$ cat src/rtl/miriscv_lsu.sv
`default_nettype none
// ============================================================================
// Module      : miriscv_lsu
// Description : Load/store unit. Runs a req/gnt/rvalid transaction on the
//               data bus, stalls the core until the access completes, and
//               returns sign/zero-extended load data.
// Revision    : 1.0 - initial release
// ============================================================================
module miriscv_lsu (
    input  logic        clk_i,
    input  logic        rst_i,
    input  logic        lsu_req_i,
    input  logic        lsu_we_i,
    input  logic [2:0]  lsu_size_i,
    input  logic [31:0] lsu_addr_i,
    input  logic [31:0] lsu_data_i,
    output logic        lsu_stall_req_o,
    output logic [31:0] lsu_data_o,
    output logic        lsu_err_o,
    output logic        data_req_o,
    output logic        data_we_o,
    output logic [3:0]  data_be_o,
    output logic [31:0] data_addr_o,
    output logic [31:0] data_wdata_o,
    input  logic        data_gnt_i,
    input  logic        data_rvalid_i,
    input  logic [31:0] data_rdata_i
);

    localparam logic [2:0] c_LDST_B  = 3'd0;
    localparam logic [2:0] c_LDST_H  = 3'd1;
    localparam logic [2:0] c_LDST_W  = 3'd2;
    localparam logic [2:0] c_LDST_BU = 3'd4;
    localparam logic [2:0] c_LDST_HU = 3'd5;

    localparam logic [1:0] c_IDLE    = 2'd0;
    localparam logic [1:0] c_REQ     = 2'd1;
    localparam logic [1:0] c_WAIT_RV = 2'd2;
    localparam logic [1:0] c_DONE    = 2'd3;

    logic [1:0]  r_state;
    logic        r_we;
    logic [3:0]  r_be;
    logic [31:0] r_addr;
    logic [31:0] r_wdata;
    logic [31:0] r_ldata;
    logic [2:0]  r_size;
    logic [1:0]  r_off;

    logic        w_err;
    logic        w_err_idle;
    logic [3:0]  w_be;
    logic [31:0] w_wdata;
    logic [31:0] w_shifted;
    logic [31:0] w_ldata;

    // Alignment / size legality of the incoming request
    always_comb begin
        w_err = 1'b0;
        case (lsu_size_i)
            c_LDST_B, c_LDST_BU: w_err = 1'b0;
            c_LDST_H, c_LDST_HU: w_err = lsu_addr_i[0];
            c_LDST_W:            w_err = |lsu_addr_i[1:0];
            default:             w_err = 1'b1;
        endcase
    end

    // Errors only matter while a new request is being accepted
    assign w_err_idle      = (r_state == c_IDLE) & w_err;
    assign lsu_err_o       = lsu_req_i & w_err_idle;
    assign lsu_stall_req_o = lsu_req_i & ~w_err_idle & (r_state != c_DONE);

    // Byte enables and lane-replicated store data for the incoming request
    always_comb begin
        w_be    = 4'b1111;
        w_wdata = lsu_data_i;
        case (lsu_size_i)
            c_LDST_B, c_LDST_BU: begin
                w_be    = 4'b0001 << lsu_addr_i[1:0];
                w_wdata = {4{lsu_data_i[7:0]}};
            end
            c_LDST_H, c_LDST_HU: begin
                w_be    = 4'b0011 << lsu_addr_i[1:0];
                w_wdata = {2{lsu_data_i[15:0]}};
            end
            default: begin
                w_be    = 4'b1111;
                w_wdata = lsu_data_i;
            end
        endcase
    end

    // Align the addressed lane to bit 0 and extend according to the size
    assign w_shifted = data_rdata_i >> {r_off, 3'b000};

    always_comb begin
        w_ldata = w_shifted;
        case (r_size)
            c_LDST_B:  w_ldata = {{24{w_shifted[7]}}, w_shifted[7:0]};
            c_LDST_BU: w_ldata = {24'd0, w_shifted[7:0]};
            c_LDST_H:  w_ldata = {{16{w_shifted[15]}}, w_shifted[15:0]};
            c_LDST_HU: w_ldata = {16'd0, w_shifted[15:0]};
            default:   w_ldata = w_shifted;
        endcase
    end

    // Transaction FSM; bus fields are latched on entry to REQ and held stable
    always_ff @(posedge clk_i) begin
        if (rst_i) begin
            r_state <= c_IDLE;
            r_we    <= 1'b0;
            r_be    <= 4'd0;
            r_addr  <= 32'd0;
            r_wdata <= 32'd0;
            r_ldata <= 32'd0;
            r_size  <= 3'd0;
            r_off   <= 2'd0;
        end else begin
            case (r_state)
                c_IDLE: begin
                    if (lsu_req_i && !w_err) begin
                        r_state <= c_REQ;
                        r_we    <= lsu_we_i;
                        r_be    <= w_be;
                        r_addr  <= {lsu_addr_i[31:2], 2'b00};
                        r_wdata <= w_wdata;
                        r_size  <= lsu_size_i;
                        r_off   <= lsu_addr_i[1:0];
                    end
                end
                c_REQ: begin
                    if (data_gnt_i) begin
                        r_state <= r_we ? c_DONE : c_WAIT_RV;
                    end
                end
                c_WAIT_RV: begin
                    if (data_rvalid_i) begin
                        r_ldata <= w_ldata;
                        r_state <= c_DONE;
                    end
                end
                c_DONE:  r_state <= c_IDLE;
                default: r_state <= c_IDLE;
            endcase
        end
    end

    assign data_req_o   = (r_state == c_REQ);
    assign data_we_o    = r_we;
    assign data_be_o    = r_be;
    assign data_addr_o  = r_addr;
    assign data_wdata_o = r_wdata;
    assign lsu_data_o   = r_ldata;

endmodule
`default_nettype wire

$ cat config.mk
export PLATFORM = ihp-sg13g2
export DESIGN_NAME = miriscv_lsu
export DESIGN_NICKNAME = d
export VERILOG_FILES = /design/src/rtl/miriscv_lsu.sv
export SDC_FILE = /design/constraint.sdc
export NUM_CORES = 1
export LEC_CHECK = 0
export BUFFER_PORTS_ARGS = -buffer_cell sg13g2_buf_2
export CAP_MARGIN = 30
export CORE_ASPECT_RATIO = 1.5
export CORE_UTILIZATION = 25
export CTS_CLUSTER_SIZE = 8
export DETAILED_ROUTE_END_ITERATION = 10
export SYNTH_ARGS = -nofsm -noshare
export SYNTH_HDL_FRONTEND = slang
export SYNTH_SLANG_ARGS = --single-unit
$ cat constraint.sdc
create_clock -name clk_i -period 1.3 [get_ports clk_i]
set_input_delay 0.26 -clock clk_i [delete_from_list [all_inputs] [get_ports clk_i]]
set_output_delay 0.26 -clock clk_i [all_outputs]
set_load 0.01 [all_outputs]
# After elaboration in Yosys (flattened, before gate mapping)
# Index checks and enable logic that the tools add are counted.
# word_totals
regBits	106
output_inout_bits	104
wordCells	50
mem_bits_rw	0
latchBits	0
rom_bits	0
in_bits	105
mem_count	0
# op_classes
shift	3
bitwise	5
eq_ne	14
n_div	0
n_lt_le_gt_ge	0
n_reduce_logical	11
n_addsub	0
muxes	9
mul	0
# op_table
op	count
32-bit case mux with 4 select lines	1
32-bit case mux with 2 select lines	1
32-bit by 5-bit >> shifter with 32-bit output	1
3-bit == test (second input constant)	4
2-bit case mux with 4 select lines	1
4-bit case mux with 2 select lines	1
3-bit by 1-bit == test with 1-bit output (second input constant)	2
3-bit zero test	2
2-bit 2-to-1 mux	3
2-bit OR reduction	3
1-bit AND	4
2-bit == test (second input constant)	2
2-bit by 1-bit != test with 1-bit output (second input constant)	2
2-bit != test (second input constant)	2
2-bit AND reduction	2
1-bit by 2-bit left shift with 4-bit output (first input constant)	1
2-bit by 2-bit left shift with 4-bit output (first input constant)	1
3-bit by 2-bit == test with 1-bit output (second input constant)	1
1-bit case mux with 3 select lines	1
3-bit AND reduction	1
2-bit by 1-bit == test with 1-bit output (second input constant)	1
2-bit zero test	1
1-bit logical AND	1
1-bit zero test	1
other kinds (2)	2

# Longest topological paths before layout
# Gate-level depths: netlist (run 1).
# logic_depth
depth_word	7
depth_mapped	8

# Least setup slack after synthesis (run 1)
# OpenSTA, ideal clock, no wires.
# synth_timing
kind	in2out
start	input lsu_size_i[0]
end	output lsu_err_o
t_required_ns	1.040
path_slack_ns	0.157
t_arrival_ns	0.883
n_path_buf	4
stages	7
cell_sequence	buf_2 -> a21oi_1 -> or2_1 -> buf_2 -> buf_8 -> buf_8 -> nor2_1
# synth_via
elab_chain_len	5
# synth_rtl
item	line_no	source
from (decl)	14	input logic [2:0] lsu_size_i,
3-bit by 1-bit == test with 1-bit output, or another cell as far along	60	case (lsu_size_i)
2-bit OR reduction	60	
1-bit case mux with 3 select lines (*)	60	
1-bit AND (*)	69	assign w_err_idle = (r_state == c_IDLE) & w_err;
1-bit AND (*)	70	assign lsu_err_o = lsu_req_i & w_err_idle;
to (decl)	19	output logic lsu_err_o,
# Every way passes the cells marked *; elsewhere a longest branch is shown, timed or not.

# Final worst setup path (run 1)
# layout_timing
start	register r_off[0]
end	register r_ldata[18] (netlist: lsu_data_o[18])
# layout_via
elab_chain_len	2
# layout_rtl
item	line_no	source
from (decl)	48	logic [1:0] r_off;
from (signal assigned)	128	r_off <= lsu_addr_i[1:0];
32-bit by 5-bit >> shifter with 32-bit output	94	assign w_shifted = data_rdata_i >> {r_off, 3'b000};
32-bit case mux with 4 select lines	98	case (r_size)
to (signal assigned)	138	r_ldata <= w_ldata;
to (decl)	46	logic [31:0] r_ldata;
# No other way between the ends.
# A chain may end at the register's enable or synchronous reset.

==> results.toml, run 1 <==
[run_status]
status = "finished with violations"
violations = "max-fanout violations"

[critical_path]
cp.arrival_ps = 1390
reg2reg_from = "r_off[0]"
path_max_fanout = 7
r2r_cells = 5
worstReg2RegEnd = "lsu_data_o[18]"
worstSetupEndpointType = "register"
startpoint_type = "register"
critPathLaunch = "r_off[0]"
crit_required_ps = 1440
worst-r2r-setup-slack_ps = 50
critical_path_class = "reg2reg"
cp-endpoint = "lsu_data_o[18]"

[power_and_ir_drop]
total_power_mw = 8.58
pwr-share-seq_pct = 54.6
p_sw_share_pct = 19.1
p_comb_share_pct = 12.2
p_int_mw = 6.93
cellPowerDensity_nw_per_um2 = 606
switching_power_mw = 1.64
leakage_nw = 1790
vdd_ir_drop_max_uv = 4620
clkPwrFrac_pct = 33.2

[synthesis]
ys_seq_area_share_pct = 49.1
ys_warn_count = 1
avgSynthCellArea_sq_um = 17.0
syn_inst = 624
netlist_area_sq_um = 10600
synth_cell_types = 28
ys_ff_latch = 106

[placement]
port_buffers = 206
gp_congestion = 0.569
dp_hpwl_microns = 25200

[sta]
hold_ws_ps = 131
timing.fmax_mhz = 798
final_max_slew_viol_count = 0
relSlewSlack_pct = 88.8
fin_tns_setup_ps = 0
fin_crit_sh_pct = 96.4
worst_pin_slew_ps = 282
period_minus_slack_ps = 1250
setup_viol = 0
drv_fanout = 1
finClkSkew_ps = 4.17
finalHoldViolations = 0

[global_route]
grt_pass1_wl_microns = 44000
grt.total_usage_pct = 6.95
first_global_vias = 5864
grt_max_degree = 17
grt_overflow = 0
antenna_found_initial = 0

[die]
die_w_microns = 203
boundaryPins = 209
dieHeight_microns = 287
start_util_pct = 25.3
core_area_sq_um = 41800
design.die.area_sq_um = 58200
row_count = 66
taps = 0

[clock_tree]
cts_max_path_buffers = 2
root_buffer = "buf_8"
cts_buffers = 17
cts-hold-fix-buffers = 0
h-tree-depth = 4
clkTransAtPathRegs_ps = 30
clock-sinks = 106
cts_tree = "done"
clk_latency_ps = 300

[run]
drv_cap = 0

[routing]
vias = 5809
totalWireLength_microns = 30100
drtPass1Iterations = 5
viasPerCell = 5.86
drt_iter0_markers = 436
ant_nets = 0
drcViolationCount = 0
wire_per_inst_microns = 30.4

[worst_hold_path]
hp-start = "lsu_addr_i[28]"
hold_class = "in2reg"

[cells_and_area]
drive_above_1_share_pct = 27.6
synthToLayoutAreaGrowth_pct = 33.7
fin_nets = 1092
final.fill_count = 2791
diodes = 0
[worst max-delay path: stages, from the launching register on]
cell,delay (ps)
dfrbpq_2,230
mux2_2,170
o21ai_1,70
or4_1,270
buf_2,150
a221oi_1,190
[cells in the final DEF, fill, tap and decap left out, types with 16 or more instances in the layout]
master    count
buf_2       235
tiehi       106
dfrbpq_1    105
a21oi_1     102
nand3_1      66
o21ai_1      62
buf_1        62
mux2_1       48
nor3_1       39
nand2_1      25
inv_1        25
a221oi_1     25
buf_16       16
[registers in the layout (all words and copies together), names as in the netlist]
register / flops
data_addr_o: 30
data_be_o: 4
data_wdata_o: 32
data_we_o: 1
lsu_data_o: 32
r_off: 2
r_size: 3
r_state: 2
[worst min-delay path by stage]
stage                            endpoint  slack, ps  depth (start not counted)
after global placement     lsu_data_o[12]        270                          2
after floorplan            lsu_data_o[10]        290                          2
final                     data_addr_o[28]        130                          3
after global routing      data_addr_o[28]         90                          3
after detailed placement    lsu_data_o[8]        280                          2
after CTS                  data_addr_o[6]         90                          3
[kinds of logic after synthesis]
kind of cell,synth area share [%]
AND/OR/NAND/NOR,15.3
other,0.137
buffers and inverters,9.16
AO/OA/AOI/OAI,17.6
multiplexers,8.78
flip-flops,49.1
[cell usage after synthesis]
library cell / instances / area share (%)
nor4_1: 4 / 0.41
mux2_2: 1 / 0.19
or2_1: 9 / 0.77
mux4_1: 1 / 0.36
o21ai_1: 62 / 5.3
nor3_1: 39 / 3.3
nor2b_1: 6 / 0.51
nand3_1: 66 / 5.7
nand2b_1: 12 / 1.0
nor2_1: 13 / 0.89
and2_1: 2 / 0.17
tielo: 1 / 0.069
nor4_2: 1 / 0.21
buf_4: 11 / 1.5
buf_2: 28 / 2.4
buf_8: 7 / 1.6
mux2_1: 48 / 8.2
buf_16: 2 / 0.86
inv_1: 19 / 0.98
tiehi: 1 / 0.069
buf_1: 27 / 1.9
nand2_1: 26 / 1.8
or4_1: 1 / 0.14
a21oi_1: 103 / 8.8
and3_1: 1 / 0.12
dfrbpq_1: 106 / 49
nand3b_1: 2 / 0.24
a221oi_1: 25 / 3.4
[layer usage]
layer | GRT usage (%) | vias up | wire length [microns]
Metal1 | - | 2935 | -
Metal2 | 19.2 | 2719 | 16700
Metal3 | 9.78 | 155 | 12400
Metal4 | 0 | 0 | 984
Metal5 | 0 | - | 0
[power by group through the flow]
stage                     logic (mW)  clock network [mW]  registers [mW]
after floorplan                0.598                   0            4.73
after global placement          1.03                   0            4.72
after detailed placement        1.04                   0            4.73
after CTS                       1.04                2.95            4.68
after global routing            1.16                3.08            4.69
final                           1.05                2.85            4.68
[through the flow]
step | instances | cell area [sq um] | util, % | setup WS (ps)
after floorplan | 730 | 11400 | - | 157
after global routing | 991 | 14200 | 33.9 | -20.7
after global placement | 965 | 13300 | 31.9 | -5.41
after CTS | 988 | 14100 | 33.8 | 32.8
after detailed placement | 965 | 13300 | 31.9 | -63.1
final | 991 | 14200 | 33.9 | 47.2
[cell type report]
class	instances	area [sq um]	share of cell area, %
sequential	106	5190	36.7
multi-input combinational	422	4420	31.2
timing repair buffer	313	2870	20.3
clock inverter	6	32.7	0.231
tie	108	784	5.54
clock buffer	17	749	5.30
inverter	19	103	0.731
[repair_timing]
action	4_1_cts	5_1_grt
endpoints found under the setup margin	2	3
gates resized for setup	3	1
pin swaps	1	3
setup buffers	0	3
No activity file was read; power rests on OpenSTA's default activity.
==> inputs of run 2 (changes only) <==
- CORE_MARGIN: unset -> 22
- clock period: 1.3 -> 1.5 ns (I/O delays scaled with it)
==> run 2 against run 1 <==
The run still ends with max-fanout violations unresolved; count of clock-buffer cells in the layout is the same; utilization is essentially flat; die area grew 7.7%; cell count shrank 0.71%; critical path type is now reg2out; largest power group unchanged; highest routed layer unchanged.
==> results.toml, run 2 (synthesized netlist as in run 1, its figures left out) <==
[power_and_ir_drop]
vdd_ir_drop_max_uv = 6010
p_int_mw = 6.02
leakage_nw = 1790
clkPwrFrac_pct = 33.3
p_sw_share_pct = 19.2
switching_power_mw = 1.43
pwr-share-seq_pct = 54.5
cellPowerDensity_nw_per_um2 = 527
p_comb_share_pct = 12.3

[placement]
port_buffers = 206
gp_congestion = 0.583
dp_cells = 961
place_ws_ps = 96.1
dp_hpwl_microns = 25700

[routing]
totalWireLength_microns = 30600
vias = 5677
drtPass1Iterations = 4
wire_per_inst_microns = 31.1
ant_nets = 0
drt_iter0_markers = 351
drcViolationCount = 0
viasPerCell = 5.77

[critical_path]
cp_num_cells = 4
cp_cell_sequence = "nor2_1 -> nand2_2 -> nor2_1 -> buf_2"
cp.arrival_ps = 1070
critPathLaunch = "r_state[0]"
worst-r2r-setup-slack_ps = 150
reg2reg_from = "r_off[0]"
critical_path_class = "reg2out"
cp_common_cell = "nor2_1"
startpoint_type = "register"
path_max_fanout = 8
worstReg2RegEnd = "lsu_data_o[21]"
cp_slowest_stage_delay_ps = 240
cp-endpoint = "lsu_err_o"
critPathTopFamily = "simple AND/OR/NAND/NOR gates"
r2r_cells = 6
critPathBufInv = 1
worstSetupEndpointType = "output pin"
slowest_stage = "dfrbpq_1"
crit_required_ps = 1200

[worst_hold_path]
hold_class = "in2reg"

[clock_tree]
cts-hold-fix-buffers = 0
cts_buffers = 17
cts_setup_buffers = 0
root_buffer = "buf_8"
clk_latency_ps = 300
cts_max_path_buffers = 2
clock-sinks = 106
cts.repair.resized = 0
h-tree-depth = 4
clkTransAtPathRegs_ps = 30
cts_tree = "done"

[global_route]
metal3_usage_pct = 9.43
grt.total_usage_pct = 6.54
first_global_vias = 5917
metal4_usage_pct = 0.0420
grt-busiest-layer = "Metal2"
use_metal2_pct = 17.5
grt_overflow = 0
grt_pass1_wl_microns = 44600
grt_max_degree = 17
antenna_found_initial = 0

[die]
start_util_pct = 25.3
row_count = 66
die_w_microns = 212
taps = 0
dieHeight_microns = 296
boundaryPins = 209
design.die.area_sq_um = 62700
core_area_sq_um = 41800

[sta]
relSlewSlack_pct = 81.4
setup_viol = 0
finClkSkew_ps = 5.06
finalHoldViolations = 0
worst_pin_slew_ps = 466
final_max_slew_viol_count = 0
setup_ws_ps = 134
rsz0062_at_grt = "no"
fin_crit_sh_pct = 91.1
fin_tns_setup_ps = 0
timing.fmax_mhz = 732
period_minus_slack_ps = 1370
drv_fanout = 1

[cells_and_area]
ff_latch_area_sq_um = 5190
final_common_cell = "buf_2"
final_util_pct = 33.8
fin_nets = 1085
multi_input_area_sq_um = 4410
synthToLayoutAreaGrowth_pct = 33.6
mostFrequentLayoutCells = "buf_2, dfrbpq_1, tiehi"
drive_above_1_share_pct = 26.4
diodes = 0
final.fill_count = 2805
fin_cells = 984

[run_status]
status = "finished with violations"
violations = "max-fanout violations"

[run]
drv_cap = 0
-- run 2: cell count changes in the layout (fill, tap and decap cells not counted), moves of 4 or more --
cell / before / now
buf_2: 235 / 224
buf_1: 62 / 66
buf_4: 10 / 2
buf_8: 7 / 15
-- run 2: worst min-delay path by stage --
stage	slack, ps	cells past startpoint	start	endpoint
final	170	3	lsu_addr_i[17]	data_addr_o[17]
after global routing	130	3	lsu_addr_i[3]	data_addr_o[3]
after CTS	140	3	lsu_addr_i[10]	data_addr_o[10]
after detailed placement	280	2	lsu_data_o[14]	lsu_data_o[14]
after global placement	270	2	lsu_data_o[14]	lsu_data_o[14]
after floorplan	290	2	lsu_data_o[10]	lsu_data_o[10]
-- run 2: worst register-to-register path: stages, from the launching register on --
cell	delay [ps]
dfrbpq_1	270
buf_1	160
buf_1	190
buf_1	160
mux2_1	200
a21oi_1	150
a221oi_1	90
-- run 2: power groups by stage --
stage / logic, mW / clock network, mW / registers [mW]
after CTS: 0.916 / 2.56 / 4.06
after floorplan: 0.518 / 0 / 4.10
final: 0.916 / 2.48 / 4.06
after global routing: 1.01 / 2.65 / 4.07
after global placement: 0.907 / 0 / 4.09
after detailed placement: 0.913 / 0 / 4.09
-- run 2: layout make-up --
type,count,area share [%]
clock buffer,17,5.30
clock inverter,6,0.231
inverter,19,0.731
multi-input combinational,422,31.2
sequential,106,36.7
tie,108,5.54
timing repair buffer,306,20.3
-- run 2: metrics by stage --
step	instance area (sq um)	power (mW)	hold slack, ps
floorplan	11400	4.62	288
finish	14100	7.45	170
CTS	14100	7.53	136
global route	14100	7.73	131
detailed placement	13400	5.01	282
global placement	13400	5.00	274
-- run 2: per-layer routing --
metal,vias to the layer above,wire length (microns)
Metal5,-,0
Metal4,0,812
Metal3,117,12700
Metal2,2638,17000
Metal1,2922,-
==> inputs of run 3 (changes only) <==
==> constraint.sdc (replaced) <==
create_clock -name clk_i -period 1.5 [get_ports clk_i]
set_input_delay 0.075 -clock clk_i [delete_from_list [all_inputs] [get_ports clk_i]]
set_output_delay 0.075 -clock clk_i [all_outputs]
set_load 0.01 [all_outputs]
==> run 3 against run 2 <==
The flow still finishes with violations (max-fanout violations); first-iteration DRC count down 9.7%; count of clock-buffer cells in the layout unchanged; utilization increased by 1.5 points; sequential share of layout area down 1.6 points; critical path depth increased by 4; maximum frequency fell by 4.0%; register-to-register slack lost 30 ps; cell area grew 4.4%; clock skew increased by 2.2 ps; setup slack lost 57 ps; via count is 4.2% higher; non-clock buffer count up 51; largest cell class unchanged.
==> results.toml, run 3 (synthesized netlist as in run 1, its figures left out) <==
[run_status]
status = "finished with violations"
violations = "max-fanout violations"

[die]
design.die.area_sq_um = 62700
dieHeight_microns = 296
core_area_sq_um = 41800
boundaryPins = 209
taps = 0
die_w_microns = 212
start_util_pct = 25.3
row_count = 66

[power_and_ir_drop]
leakage_nw = 1770
p_comb_share_pct = 12.9
clkPwrFrac_pct = 33.2
switching_power_mw = 1.46
pwr-share-seq_pct = 54.0
cellPowerDensity_nw_per_um2 = 509
p_sw_share_pct = 19.4
vdd_ir_drop_max_uv = 7120
p_int_mw = 6.06

[global_route]
first_global_vias = 5985
grt_max_degree = 17
grt_overflow = 0
grt_pass1_wl_microns = 46200
grt.total_usage_pct = 6.70
antenna_found_initial = 0

[critical_path]
startpoint_type = "input pin"
worst-r2r-setup-slack_ps = 120
reg2reg_from = "r_off[0]"
cp-endpoint = "r_state[0]"
crit_required_ps = 1690
critPathLaunch = "lsu_addr_i[1]"
cp.arrival_ps = 1620
critical_path_class = "in2reg"
worstReg2RegEnd = "lsu_data_o[3]"
worstSetupEndpointType = "register"
r2r_cells = 7
path_max_fanout = 7

[placement]
placed_cell_area_sq_um = 13200
dp_cells = 964
place_ws_ps = 134
dp_hpwl_microns = 25600
port_buffers = 206
gp_congestion = 0.581

[clock_tree]
clock-sinks = 106
cts_buffers = 17
cts_tree = "done"
root_buffer = "buf_8"
cts_max_path_buffers = 2
cts_setup_buffers = 0
h-tree-depth = 4
clkTransAtPathRegs_ps = 30
clk_latency_ps = 310

[sta]
setup_viol = 0
finClkSkew_ps = 7.23
final_max_slew_viol_count = 0
finalHoldViolations = 0
drv_fanout = 1
setup_ws_ps = 76.2
timing.fmax_mhz = 702
period_minus_slack_ps = 1420
worst_pin_slew_ps = 412
hold_ws_ps = 28.5
fin_crit_sh_pct = 94.9
relSlewSlack_pct = 83.6

[cells_and_area]
multi_input_area_sq_um = 4410
diodes = 0
fin_cells = 1035
ff_latch_area_sq_um = 5190
fin_nets = 1136
final.fill_count = 2728
final_area_sq_um = 14800
mostFrequentLayoutCells = "buf_2, dfrbpq_1, tiehi"
final_util_pct = 35.3
drive_above_1_share_pct = 23.9
final_common_cell = "buf_2"
synthToLayoutAreaGrowth_pct = 39.5

[routing]
drt_iter0_markers = 317
drcViolationCount = 0
ant_nets = 0
wire_per_inst_microns = 30.6
dr_wl_metal3_microns = 12800
wl_metal4_microns = 1090
viasPerCell = 5.72
totalWireLength_microns = 31700
drtPass1Iterations = 4
vias = 5916
wl_metal2_microns = 17800

[worst_hold_path]
hold_class = "in2reg"
hp-start = "data_rdata_i[30]"

[run]
drv_cap = 0
[run 3: changes by cell type in the layout (fill, tap and decap cells not counted)]
| cell | before | now |
|---|---|---|
| buf_4 | 2 | 1 |
| buf_1 | 66 | 82 |
| buf_16 | 16 | 17 |
| buf_8 | 15 | 2 |
| dlygate4sd3_1 | 0 | 48 |
[run 3: metrics by stage]
stage | power, mW | setup TNS [ps]
2_1_floorplan | 4.62 | 0
3_3_place_gp | 4.96 | 0
3_5_place_dp | 4.97 | 0
4_1_cts | 7.58 | 0
5_1_grt | 7.80 | -3.04
6_report | 7.51 | 0
[run 3: layer usage]
metal | GRT usage (%) | vias up | share of wire [%]
Metal1 | - | 3026 | -
Metal2 | 18.1 | 2739 | 56
Metal3 | 9.43 | 151 | 40
Metal5 | 0 | - | 0
Metal4 | 0.217 | 0 | 3.4
[run 3: worst max-delay path, cell delays in order]
cell and delay (ps):
dlygate4sd3_1 370, buf_2 130, nor4_2 160, or2_1 130, buf_2 130, nand3b_1 100, a221oi_1 130, dlygate4sd3_1 390
[run 3: worst min-delay path by stage]
stage,endpoint,slack (ps),cells past startpoint
after global placement,data_addr_o[13],250,3
after CTS,r_off[1],4,3
after detailed placement,data_addr_o[10],250,3
after floorplan,data_addr_o[10],180,2
final,lsu_data_o[30],30,3
after global routing,lsu_data_o[30],2,3
[run 3: repair_timing]
item,in CTS,in global routing
hold buffers,43,5
hold endpoints to repair,42,5
gates resized for setup,0,2
endpoints found under the setup margin,0,2
[run 3: power groups by stage]
stage | registers [mW] | clock network, mW | logic, mW
floorplan | 4.10 | 0 | 0.518
CTS | 4.05 | 2.57 | 0.955
global route | 4.06 | 2.68 | 1.06
finish | 4.05 | 2.49 | 0.968
detailed placement | 4.09 | 0 | 0.881
global placement | 4.09 | 0 | 0.871
[run 3: final cells by class]
cell class	instances	share of cell area, %
sequential	106	35.2
multi-input combinational	422	29.9
timing repair buffer	357	23.7
tie	108	5.31
clock buffer	17	5.07
inverter	19	0.700
clock inverter	6	0.221
